### src/rtl/timer_module_pkg.sv
// -----------------------------------------------------------------------------
// timer_module_pkg
// Shared processor definitions for the programmable timer peripheral:
//   - register address map (TMR_CTRL .. TMR_MISSED)
//   - CTRL bit positions
//   - timer FSM state encoding
//   - timer interrupt vector address, kept here so the timer and the
//     interrupt controller agree on where the timer subroutine lives
// -----------------------------------------------------------------------------
package timer_module_pkg;

  // Register address map
  localparam logic [2:0] TMR_CTRL      = 3'd0;
  localparam logic [2:0] TMR_STATUS    = 3'd1;
  localparam logic [2:0] TMR_PRESCALE  = 3'd2;
  localparam logic [2:0] TMR_RELOAD_LO = 3'd3;
  localparam logic [2:0] TMR_RELOAD_HI = 3'd4;
  localparam logic [2:0] TMR_COUNT_LO  = 3'd5;
  localparam logic [2:0] TMR_COUNT_HI  = 3'd6;
  localparam logic [2:0] TMR_MISSED    = 3'd7;

  // CTRL register bit positions
  localparam int unsigned CTRL_EN       = 0;
  localparam int unsigned CTRL_PERIODIC = 1;
  localparam int unsigned CTRL_IRQ_EN   = 2;

  // Timer FSM state encoding
  typedef enum logic {
    IDLE = 1'b0,
    RUN  = 1'b1
  } tmr_state_e;

  // Interrupt controller vector for the timer subroutine
  localparam logic [9:0] TIMER_VECTOR_ADDR = 10'b1111111010;

endpackage

### src/rtl/timer_module_prescaler.sv
// -----------------------------------------------------------------------------
// timer_prescaler
// Divides the system clock by (prescale_i + 1) while run_i is high.
//   clk        in  system clock
//   reset      in  synchronous active-high reset
//   run_i      in  prescaler advances only while high; holds otherwise
//   clear_i    in  forces the count back to 0 and suppresses the tick
//   prescale_i in  divide value; tick every prescale_i+1 cycles
//   tick_o     out one-cycle tick (combinational from the count)
// -----------------------------------------------------------------------------
module timer_prescaler
  #(
    parameter int unsigned PRESC_W = 8
  )
  (
    input  logic               clk,
    input  logic               reset,
    input  logic               run_i,
    input  logic               clear_i,
    input  logic [PRESC_W-1:0] prescale_i,
    output logic               tick_o
  );

  logic [PRESC_W-1:0] presc_cnt_q;
  logic               wrap_s;

  // Using >= rather than == means a PRESCALE written below the running
  // count wraps on the next cycle instead of counting all the way round.
  assign wrap_s = (presc_cnt_q >= prescale_i);
  assign tick_o = run_i & ~clear_i & wrap_s;

  // Prescaler count: cleared on commit, wraps on tick, otherwise counts.
  always_ff @(posedge clk) begin
    if (reset) begin
      presc_cnt_q <= {PRESC_W{1'b0}};
    end else if (clear_i) begin
      presc_cnt_q <= {PRESC_W{1'b0}};
    end else if (run_i) begin
      if (wrap_s) begin
        presc_cnt_q <= {PRESC_W{1'b0}};
      end else begin
        presc_cnt_q <= presc_cnt_q + PRESC_W'(1);
      end
    end
  end

endmodule

### src/rtl/timer_module.sv
// -----------------------------------------------------------------------------
// timer_module
// Programmable down-counting timer. Drives a one-cycle request pulse into
// the interrupt controller's i_timer input on expiry.
//   clk     in  system clock
//   reset   in  synchronous active-high reset
//   we      in  register write strobe
//   addr    in  register select (see timer_module_pkg address map)
//   wdata   in  register write data
//   rdata   out register read data, combinational from addr
//   i_timer out registered one-cycle interrupt request
// Build option: define TIMER_MISSED_COUNT_EN to add the saturating MISSED
// counter at address 7 (reads 0 and ignores writes when undefined).
// -----------------------------------------------------------------------------
module timer_module
  import timer_module_pkg::*;
  #(
    parameter int unsigned DATA_W  = 8,
    parameter int unsigned PRESC_W = 8
  )
  (
    input  logic              clk,
    input  logic              reset,
    input  logic              we,
    input  logic [2:0]        addr,
    input  logic [DATA_W-1:0] wdata,
    output logic [DATA_W-1:0] rdata,
    output logic              i_timer
  );

  localparam int unsigned COUNT_W = 2 * DATA_W;

  tmr_state_e         state_q;
  logic [2:0]         ctrl_q;
  logic               flag_q;
  logic [PRESC_W-1:0] prescale_q;
  logic [DATA_W-1:0]  reload_lo_q;
  logic [COUNT_W-1:0] reload_q;
  logic [COUNT_W-1:0] count_q;
  logic               i_timer_q;

  logic wr_ctrl_s;
  logic ctrl_stop_s;
  logic commit_s;
  logic w1c_s;
  logic run_s;
  logic tick_s;
  logic expiry_s;
  logic oneshot_done_s;

  assign wr_ctrl_s   = we & (addr == TMR_CTRL);
  // A CTRL write clearing en beats anything the counter would do that cycle.
  assign ctrl_stop_s = wr_ctrl_s & ~wdata[CTRL_EN];
  assign commit_s    = we & (addr == TMR_RELOAD_HI);
  assign w1c_s       = we & (addr == TMR_STATUS) & wdata[0];
  assign run_s       = (state_q == RUN) & ~ctrl_stop_s;
  // tick_s is already masked by commit and stop, so expiry inherits both.
  assign expiry_s    = tick_s & (count_q == {COUNT_W{1'b0}});
  // A same-cycle CTRL write keeps control of en/state over a one-shot end.
  assign oneshot_done_s = expiry_s & ~ctrl_q[CTRL_PERIODIC] & ~wr_ctrl_s;

  timer_prescaler #(.PRESC_W(PRESC_W)) u_prescaler (
    .clk        (clk),
    .reset      (reset),
    .run_i      (run_s),
    .clear_i    (commit_s),
    .prescale_i (prescale_q),
    .tick_o     (tick_s)
  );

  // Timer FSM, configuration registers, counter, flag and interrupt pulse.
  always_ff @(posedge clk) begin
    if (reset) begin
      state_q     <= IDLE;
      ctrl_q      <= 3'b000;
      flag_q      <= 1'b0;
      prescale_q  <= {PRESC_W{1'b0}};
      reload_lo_q <= {DATA_W{1'b0}};
      reload_q    <= {COUNT_W{1'b0}};
      count_q     <= {COUNT_W{1'b0}};
      i_timer_q   <= 1'b0;
    end else begin
      case (state_q)
        IDLE: if (wr_ctrl_s && wdata[CTRL_EN]) state_q <= RUN;
        RUN:  if (ctrl_stop_s || oneshot_done_s) state_q <= IDLE;
        default: state_q <= IDLE;
      endcase

      if (wr_ctrl_s) begin
        ctrl_q <= wdata[2:0];
      end else if (oneshot_done_s) begin
        ctrl_q[CTRL_EN] <= 1'b0;
      end

      if (we && (addr == TMR_PRESCALE))  prescale_q  <= PRESC_W'(wdata);
      if (we && (addr == TMR_RELOAD_LO)) reload_lo_q <= wdata;

      if (commit_s) begin
        reload_q <= {wdata, reload_lo_q};
        count_q  <= {wdata, reload_lo_q};
      end else if (expiry_s) begin
        if (ctrl_q[CTRL_PERIODIC]) count_q <= reload_q;
      end else if (tick_s) begin
        count_q <= count_q - COUNT_W'(1);
      end

      // Set beats a coincident W1C.
      if (expiry_s) begin
        flag_q <= 1'b1;
      end else if (w1c_s) begin
        flag_q <= 1'b0;
      end

      // Back-to-back expiries never stretch the request beyond one cycle.
      i_timer_q <= expiry_s & ctrl_q[CTRL_IRQ_EN] & ~i_timer_q;
    end
  end

  assign i_timer = i_timer_q;

`ifdef TIMER_MISSED_COUNT_EN
  logic [7:0] missed_q;

  // Unserviced-expiry counter: saturates at 255, any write to addr 7 clears.
  always_ff @(posedge clk) begin
    if (reset) begin
      missed_q <= 8'd0;
    end else if (we && (addr == TMR_MISSED)) begin
      missed_q <= 8'd0;
    end else if (expiry_s && flag_q && (missed_q != 8'hFF)) begin
      missed_q <= missed_q + 8'd1;
    end
  end
`endif

  // Register read mux.
  always_comb begin
    rdata = {DATA_W{1'b0}};
    case (addr)
      TMR_CTRL:      rdata = DATA_W'(ctrl_q);
      TMR_STATUS:    rdata = DATA_W'(flag_q);
      TMR_PRESCALE:  rdata = DATA_W'(prescale_q);
      TMR_RELOAD_LO: rdata = reload_lo_q;
      TMR_RELOAD_HI: rdata = reload_q[COUNT_W-1:DATA_W];
      TMR_COUNT_LO:  rdata = count_q[DATA_W-1:0];
      TMR_COUNT_HI:  rdata = count_q[COUNT_W-1:DATA_W];
`ifdef TIMER_MISSED_COUNT_EN
      TMR_MISSED:    rdata = DATA_W'(missed_q);
`endif
      default:       rdata = {DATA_W{1'b0}};
    endcase
  end

endmodule

### config.mk
export PLATFORM = ihp-sg13g2
export DESIGN_NAME = timer_module
export DESIGN_NICKNAME = d
export VERILOG_FILES = /design/src/rtl/timer_module_pkg.sv /design/src/rtl/timer_module_prescaler.sv /design/src/rtl/timer_module.sv
export SDC_FILE = /design/constraint.sdc
export NUM_CORES = 1
export LEC_CHECK = 0
export BUFFER_PORTS_ARGS = -buffer_cell sg13g2_buf_2
export CORE_ASPECT_RATIO = 0.6
export CORE_MARGIN = 20
export CORE_UTILIZATION = 35
export CTS_CLUSTER_SIZE = 8
export DETAILED_ROUTE_END_ITERATION = 12
export PLACE_DENSITY = 0.56
export SYNTH_ARGS = -nofsm -noshare
export SYNTH_HDL_FRONTEND = slang
export SYNTH_HIERARCHICAL = 1
export SYNTH_SLANG_ARGS = --single-unit
export TNS_END_PERCENT = 50
### constraint.sdc
create_clock -name clk -period 3.4 [get_ports clk]
set_clock_uncertainty 0.1 [all_clocks]
set_input_delay 0.85 -clock clk [delete_from_list [all_inputs] [get_ports clk]]
set_output_delay 0.85 -clock clk [all_outputs]
set_load 0.05 [all_outputs]
Word level (Yosys, flattened, before mapping)
Cells that the tools add are included.

operators by class
  equality and inequality tests = 7
  add/subtract/negate cells = 2
  bitwise gates (word level) = 20
  $lt $le $gt $ge = 1
  muxes and demuxes = 13
  reduce and logical (&&, ||, !) cells = 11

operators by type and width
  cell                   number
  $mux 16                4
  $pmux 8 s7             1
  $logic_not 16->1       1
  $sub 16x1->16 const B  1
  $and 1x1->1            13
  $eq 3x3->1 const B     3
  $add 8x1->8 const B    1
  $ge 8x8->1             1
  $mux 8                 1
  $not 1->1              7
  $eq 3x2->1 const B     2
  $mux 1                 6
  $reduce_bool 2->1      2
  $eq 3x1->1 const B     1
  $logic_and 1x1->1      3
  $logic_not 3->1        1
  $ne 3x2->1 const B     1
  $reduce_bool 3->1      1
  $pmux 1 s2             1
  $reduce_and 2->1       1
  $reduce_or 2->1        1
  $logic_or 1x1->1       1

storage, ports and cells
  output and inout port bits = 9
  bits of input ports = 14
  register bits = 62
  logic and storage cells = 64

Depth between registers and ports, before layout
Gate-level depths: netlist (run 1).

  depth in word-level cells = 13
  mapped depth = 15
  gate-level depth less buffers = 12

Hierarchy
The synthesis (run 1) kept the hierarchy.

by module, submodules not included
  module           seq. area each (um2)  area each (um2)  cells each  times used
  timer_module     2645.4                5597.0           368         1
  timer_prescaler  391.9                 1143.1           86          1

Worst setup path before layout (run 1)
OpenSTA, ideal clock, no wires.

  path type = in2out
  start = input addr[2]
  end = output rdata[0]
  setup slack = 0.735 ns
  data required time = 2.450 ns
  path buffers = 1
  data arrival time = 1.715 ns
  cell stages on the path = 4
  cells stage by stage = buf_1 -> nor2_1 -> a22oi_1 -> o21ai_1

on the way
  word-level cells in the longest chain between the ends = 2
  elaborated cells on any way between the ends = 8

ends and longest elaborated chain
  element                             RTL line             source
  from (decl)                         timer_module.sv:25   input logic [2:0] addr,
  $eq 3x3->1 (tied with other cells)  timer_module.sv:139  case (addr)
  $pmux 8 s7 *                        timer_module.sv:139
  to (decl)                           timer_module.sv:27   output logic [DATA_W-1:0] rdata,

Mark *: on every way between the ends. The rest lies on a longest branch, timed or not.

Worst setup path after layout (run 1)
  start = input addr[2]
  end = output rdata[5]

Same word-level chain as after synthesis.

==> out/results.ini, run 1 <==
[run_status]
status=finished, violations left
violations=max-fanout violations

[setup_path]
cp-endpoint=rdata[5]
crit_path_max_fanout=8
crit_chain=buf_2, buf_1, nor2b_2, buf_1, a22oi_1, a21oi_1, buf_2
r2r-start=u_prescaler/presc_cnt_q[2]
worstPathRequired_ns=2.45
endpoint_kind=output pin
worstSetupPathType=in -> out
r2r_cells=11
max_stage_delay_ns=0.22
r2r_slack_ns=1.09
cp-start-kind=input port
cp_slowest_cell=buf_1
crit_path_start=addr[2]
critPathArrivalTime_ns=2.05
r2r-end=count_q[4]

[drt]
routed-wl-metal3_um=7865
drc_errors=0
vias_per_cell=6.045
route.vias.total=3379
wl_metal4_um=317
drtAntennaViolNets=0
totalWireLength_um=15450
dr.pass1.iters=4
post_drt_wl_per_cell_um=27.64
wl_metal2_um=7150
drt_iter0_markers=166

[sta]
fanout_violations=1
rsz0062_at_grt=no
post-route-period-util_pct=88.18
final_hold_viol_count=0
slew_headroom_pct=81.07
maxSlewViolCount=0
post-route-min-period_ns=2.998
worst_pin_slew_ns=0.4747
finalSetupViolCount=0
max_clock_freq_ghz=0.3335
fin_setup_tns_ns=0

[yosys]
synthesis.area_um2=6740
syn_avg_cell_area_um2=14.85
synth.most_common_cell=nand2_1
synth_cells=454
yosys_most_used_dff=dfrbpq_1
synth_top_area_share_pct=45.06
yosysSeqAreaShare_pct=45.06
ys_ff_latch=62
synth_cell_types=36
yosysTopAreaCell=dfrbpq_1
netlist_top_cells_count=nand2_1, dfrbpq_1, a21oi_1
yosys_warnings=4
yosys-top-cells-area=dfrbpq_1, nand2_1, a21oi_1, a221oi_1, o21ai_1

[cts]
htreeDepth=4
clk_latency_ns=0.30
postCtsResizedCells=0
clk_pin_slew_ns=0.03
clockBufferDepth=2
cts_inserted_buffers=17
cts_tree=done
cts_setup_buffers=0
cts_root_buf=buf_8
cts_hold_buf=0
clock_sinks=62

[layout]
design_area_um2=8138
nFillCells=1147
fin_nets=573
n_antenna_cell=0
drive_gt1_share_pct=8.587
syn2layout_area_growth_pct=20.73

[die]
die_h_um=147.5
tap-cell-count=0
rows=27
core_area_um2=18220
io_pins=23
dieArea_um2=32330
initial_core_util_pct=36.99
dieWidth_um=219.2

[place]
gp_congestion=0.5086
placed_cell_area_um2=7377
numPortBuffers=22
dp_hpwl_um=12050

[run]
max_cap_violations=0

[power_and_ir_drop]
power.density_nw_per_um2=265.4
p_leak_nw=661.6
ir_drop_mv=3.257

[global_routing]
grt_overflow=0
grt_pass1_wl_um=24310
grt_max_degree=17
antenna_found_initial=0
grt_pass1_vias=3628
grt_use_total_pct=6.690

[hold_path]
hold_path.class=reg -> reg

-- through the flow --
stage                     hold WS (ns)  power [mW]  util [%]  std cells  worst slack [ns]
after CTS                       0.1648       2.172     44.65        559            0.4275
after floorplan                 0.1662       1.140         -        514            0.7353
after detailed placement        0.1570       1.188     40.48        540            0.3665
after global placement          0.1546       1.186     40.48        540            0.4165
after global routing            0.1718       2.224     44.65        559            0.3311
final                           0.1575       2.160     44.65        559            0.4019
-- layer usage --
| layer | vias to the layer above | share of wire [%] | global-route usage (%) |
|---|---|---|---|
| Metal3 | 69 | 51 | 12.51 |
| Metal5 | - | 0.75 | 0.1825 |
| Metal4 | 6 | 2.1 | 0.02770 |
| Metal1 | 1777 | - | - |
| Metal2 | 1527 | 46 | 14.14 |
-- report_power, final --
group / total, mW / internal, mW / switching, mW
clock network: 0.978 / 0.705 / 0.273
registers: 1.02 / 1.01 / 0.0131
logic: 0.160 / 0.0571 / 0.103
-- sequential cells by signal, indices dropped and copies added, names as in the netlist --
| signal | cells |
|---|---|
| state_q | 1 |
| prescale_q | 8 |
| ctrl_q | 3 |
| i_timer | 1 |
| u_prescaler/presc_cnt_q | 8 |
| count_q | 16 |
| reload_lo_q | 8 |
| reload_q | 16 |
| flag_q | 1 |
-- cell type report --
class                           instances  area, µm²  share of cell area (%)
Sequential cell                        62       3037                   37.32
Clock buffer                           17      749.3                   9.208
Tie cell                               62      450.0                   5.530
Multi-Input combinational cell        334       3313                   40.71
Clock inverter                          2      10.89                  0.1338
Inverter                               32      174.2                   2.140
Timing Repair Buffer                   50      402.8                   4.950
-- critical path: cells and delay by family --
family	cells	cell delay (ns)
buffers and inverters	4	0.72
AND/OR/NAND/NOR	1	0.17
AO/OA/AOI/OAI	2	0.29
-- cells by family after synthesis --
group,Yosys count,share of synthesized area [%]
XOR/XNOR,16,3.446
other,2,0.2154
flip-flops,62,45.06
multiplexers,12,3.849
buffers and inverters,56,5.572
AO/OA/AOI/OAI,125,19.13
AND/OR/NAND/NOR,181,22.72
-- cell usage in the layout (no fill, tap or decap), drive strengths merged, types with 8 or more instances in the layout --
cell type  Yosys  routed
a21oi         57      57
a221oi        24      24
a22oi         11      11
buf           24      67
dfrbpq        62      62
inv           32      34
mux2          10      10
nand2         88      88
nand2b        12      12
nor2          28      28
nor4           8       8
o21ai         33      33
tiehi          2      62
xnor2         15      15
-- worst min path at each step --
stage | endpoint | slack, ns | startpoint | depth (start not counted)
finish | i_timer | 0.16 | i_timer | 1
global route | i_timer | 0.17 | i_timer | 1
CTS | i_timer | 0.16 | i_timer | 1
detailed placement | i_timer | 0.16 | i_timer | 1
global placement | i_timer | 0.15 | i_timer | 1
floorplan | i_timer | 0.17 | ctrl_q[2] | 2
No activity file was read; power rests on OpenSTA's default activity.
==> run 2: changes to the inputs <==
Settings changed: CORE_UTILIZATION 35 to 66, PLACE_DENSITY 0.56 to 0.93.
==> out/results.ini, run 2 (synthesis gave the netlist of run 1 again) <==
[layout]
drive_gt1_share_pct=8.781
post-route-util_pct=79.06
fin_nets=572
mostFrequentLayoutCell=nand2_1
syn2layout_area_growth_pct=15.34
n_antenna_cell=0
reg_top3=count_q: 16 flops, reload_q: 16 flops
mostFrequentLayoutCells=nand2_1, dfrbpq_1, tiehi

[global_routing]
grt_pass1_vias=3557
grt_overflow=0
grt_use_total_pct=10.66
grt_max_degree=17
antenna_found_initial=0
grt_pass1_wl_um=24060

[die]
initial_core_util_pct=68.54
die_h_um=118.3
io_pins=23
core_area_um2=9834
rows=20
dieWidth_um=170.5
dieArea_um2=20160
tap-cell-count=0

[power_and_ir_drop]
pwr-share-clk_pct=32.2
power_frac_seq_pct=58.5
combPwrFrac_pct=9.4
intPower_mw=1.420
p_leak_nw=174.6
ir_drop_mv=3.572
switchingPower_mw=0.3282
power.density_nw_per_um2=224.9
switching_share_pct=18.77

[setup_path]
r2r-start=u_prescaler/presc_cnt_q[2]
critPathArrivalTime_ns=1.83
cp-start-kind=input port
crit_top_cell=buf_2
worstPathRequired_ns=2.45
max_stage_delay_ns=0.29
endpoint_kind=output pin
crit_path_start=addr[1]
worstSetupPathType=in -> out
cp_slowest_cell=nor2_1
crit_path_max_fanout=8
crit_chain=buf_2, inv_1, nor2_1, a22oi_1, o21ai_1, buf_2

[sta]
maxSlewViolCount=0
post-route-min-period_ns=2.780
final_hold_viol_count=0
rsz0062_at_grt=no
finalSetupViolCount=0
slew_headroom_pct=80.40
worst_pin_slew_ns=0.4915
max_clock_freq_ghz=0.3597
post-route-period-util_pct=81.76
fin_setup_tns_ns=0
fanout_violations=1

[cts]
postCtsResizedCells=0
cts_root_buf=buf_4
clk_pin_slew_ns=0.03
clockBufferDepth=2
clk_latency_ns=0.33
clock_sinks=62
cts_setup_buffers=0
cts_hold_buf=0
cts_tree=done
htreeDepth=4
cts_inserted_buffers=17

[run_status]
status=finished, violations left
violations=max-fanout violations

[drt]
vias_per_cell=6.661
post_drt_wl_per_cell_um=27.64
route.vias.total=3717
drtAntennaViolNets=0
drt_iter0_markers=354
dr.pass1.iters=4
totalWireLength_um=15420
drc_errors=0

[place]
dp_hpwl_um=11860
gp_congestion=0.5055
numPortBuffers=22

[hold_path]
hold_path.class=reg -> reg
holdCritStartpoint=i_timer

[run]
max_cap_violations=0

==> run 2: cell count changes in the layout (fill, tap and decap cells not counted) <==
cell    change
buf_4       +1
buf_1       -2
buf_16     -16
buf_8      +15
buf_2       +1
==> run 2: layout make-up <==
type	instances	area (µm²)
Multi-Input combinational cell	334	3313
Clock buffer	17	391.9
Sequential cell	62	3037
Fill cell	396	2059
Timing Repair Buffer	49	397.4
Tie cell	62	450.0
Clock inverter	2	10.89
Inverter	32	174.2
==> run 2: path summary, 6_finish.rpt <==
path              slack (ns)  cells after the start          to
setup / recovery        0.62                      6    rdata[0]
hold / removal          0.17                      1     i_timer
setup reg to reg        1.13                     11  count_q[5]
hold reg to reg         0.17                      1     i_timer
==> run 2: power groups by stage <==
stage	combinational, mW	clock, mW	sequential [mW]
5_1_grt	0.177	0.597	1.02
2_1_floorplan	0.115	0	1.02
3_5_place_dp	0.156	0	1.03
6_report	0.164	0.562	1.02
4_1_cts	0.157	0.570	1.02
3_3_place_gp	0.149	0	1.03
==> run 2: per-stage QoR <==
| step | total power [mW] | hold WS [ns] | worst slack (ns) | std cells | cell area [µm²] |
|---|---|---|---|---|---|
| finish | 1.749 | 0.1727 | 0.6201 | 558 | 7775 |
| global route | 1.797 | 0.1957 | 0.5304 | 558 | 7775 |
| CTS | 1.749 | 0.1804 | 0.6665 | 558 | 7775 |
| detailed placement | 1.187 | 0.1709 | 0.5716 | 539 | 7372 |
| global placement | 1.179 | 0.1546 | 0.6828 | 539 | 7372 |
| floorplan | 1.140 | 0.1662 | 0.7353 | 514 | 7176 |
==> run 2: layer usage <==
layer	global-route usage, %	wire [µm]	vias to the layer above
Metal4	0.8716	1369	7
Metal5	0	62	-
Metal2	24.72	6823	1682
Metal1	-	-	1775
Metal3	17.93	7167	253
==> run 2: critical path: cells and delay by family <==
family | cells | cell delay (ns)
compound gates | 2 | 0.28
buf+inv | 3 | 0.41
simple gates | 1 | 0.29
==> run 3: changes to the inputs <==
Settings changed: CORE_UTILIZATION 66 to 61, PLACE_DENSITY 0.93 to 0.87.
Clock period 3.4 ns to 2.85 ns, I/O delays scaled along.
==> out/results.ini, run 3 (synthesis gave the netlist of run 1 again) <==
[sta]
setup_ws_ns=0.3302
maxSlewViolCount=0
post-route-min-period_ns=2.520
max_clock_freq_ghz=0.3969
finalSetupViolCount=0
fanout_violations=1
rsz0062_at_grt=no
fin_setup_tns_ns=0
post-route-period-util_pct=88.41
slew_headroom_pct=78.76
fin_hold_ws_ns=0.1716
worst_pin_slew_ns=0.5326
final_hold_viol_count=0

[global_routing]
grt_pass1_vias=3674
antenna_found_initial=0
grt_overflow=0
grt_pass1_wl_um=23840
grt_max_degree=17
grt_use_total_pct=9.975

[layout]
fin_nets=576
syn2layout_area_growth_pct=15.80
reg_top3=count_q: 16 flops, reload_q: 16 flops
drive_gt1_share_pct=8.897
n_antenna_cell=0
mostFrequentLayoutCell=nand2_1
nFillCells=453
post-route-util_pct=76.28
mostFrequentLayoutCells=nand2_1, dfrbpq_1, tiehi

[drt]
totalWireLength_um=15030
vias_per_cell=6.466
drc_errors=0
dr.pass1.iters=4
drtAntennaViolNets=0
route.vias.total=3634
post_drt_wl_per_cell_um=26.75
drt_iter0_markers=401

[setup_path]
r2r-end=count_q[5]
path_buf_inv=4
r2r_cells=11
crit_path_max_fanout=8
worstPathRequired_ns=2.04
r2r_slack_ns=0.61
crit_chain=buf_2, buf_1, buf_1, mux2_1, a22oi_1, o21ai_1, buf_2
cp_slowest_cell=buf_1
critPathArrivalTime_ns=1.71
endpoint_kind=output pin
max_stage_delay_ns=0.23
cp-start-kind=input port
r2r-start=u_prescaler/presc_cnt_q[3]
crit_family=buffers and inverters
worstSetupPathType=in -> out

[die]
die_h_um=121.4
rows=20
dieArea_um2=21340
core_area_um2=10230
initial_core_util_pct=65.87
dieWidth_um=175.7
io_pins=23
tap-cell-count=0

[power_and_ir_drop]
pwr-share-clk_pct=32.3
switchingPower_mw=0.3924
intPower_mw=1.696
power.density_nw_per_um2=267.5
total_power_mw=2.088
combPwrFrac_pct=9.3
ir_drop_mv=3.676
power_frac_seq_pct=58.3
p_leak_nw=192.5
switching_share_pct=18.79

[cts]
cts_setup_buffers=0
clk_pin_slew_ns=0.03
cts_hold_buf=0
postCtsResizedCells=0
clock_sinks=62
htreeDepth=4
cts_root_buf=buf_4
clk_latency_ns=0.34
clockBufferDepth=2
cts_inserted_buffers=17
cts_tree=done

[hold_path]
holdCritStartpoint=i_timer
hold_path.class=reg -> reg
hold_end=i_timer
holdPathStages=1

[place]
numPortBuffers=22
gp_congestion=0.5002
dp_hpwl_um=11850
pre_cts_slack_ns=0.1088

[run_status]
status=finished, violations left
violations=max-fanout violations

[run]
max_cap_violations=0

run 3: worst max path at each step:
stage / from / endpoint / slack, ns / cells past startpoint
3_5_place_dp: addr[2] / count_q[5] / 0.11 / 14
6_report: addr[0] / rdata[2] / 0.33 / 7
4_1_cts: addr[0] / rdata[2] / 0.33 / 7
5_1_grt: addr[2] / count_q[5] / 0.23 / 14
2_1_floorplan: addr[0] / count_q[10] / 0.37 / 15
3_3_place_gp: we / count_q[4] / 0.30 / 14
run 3: final cells by class:
type | count | area, µm² | share of cell area (%)
timing repair buffer | 53 | 428.2 | 5.486
clock buffer | 17 | 391.9 | 5.021
tie | 62 | 450.0 | 5.765
sequential | 62 | 3037 | 38.91
multi-input combinational | 334 | 3313 | 42.45
inverter | 32 | 174.2 | 2.232
clock inverter | 2 | 10.89 | 0.1395
run 3: routing by layer:
| layer | GRT usage, % | vias up | routed length (µm) |
|---|---|---|---|
| Metal5 | 0.2137 | - | 98 |
| Metal4 | 0.3555 | 11 | 957 |
| Metal3 | 17.16 | 196 | 7270 |
| Metal2 | 22.95 | 1648 | 6704 |
| Metal1 | - | 1779 | - |
run 3: metrics by stage:
stage / cell area (µm²) / instances
after global placement: 7403 / 543
after detailed placement: 7403 / 543
final: 7806 / 562
after floorplan: 7176 / 514
after global routing: 7806 / 562
after CTS: 7806 / 562
run 3: power groups by stage:
stage          Clock, mW  Combinational, mW  Sequential [mW]
2_1_floorplan          0              0.137             1.22
3_3_place_gp           0              0.179             1.23
3_5_place_dp           0              0.186             1.23
4_1_cts            0.678              0.187             1.22
5_1_grt            0.711              0.211             1.22
6_report           0.675              0.195             1.22
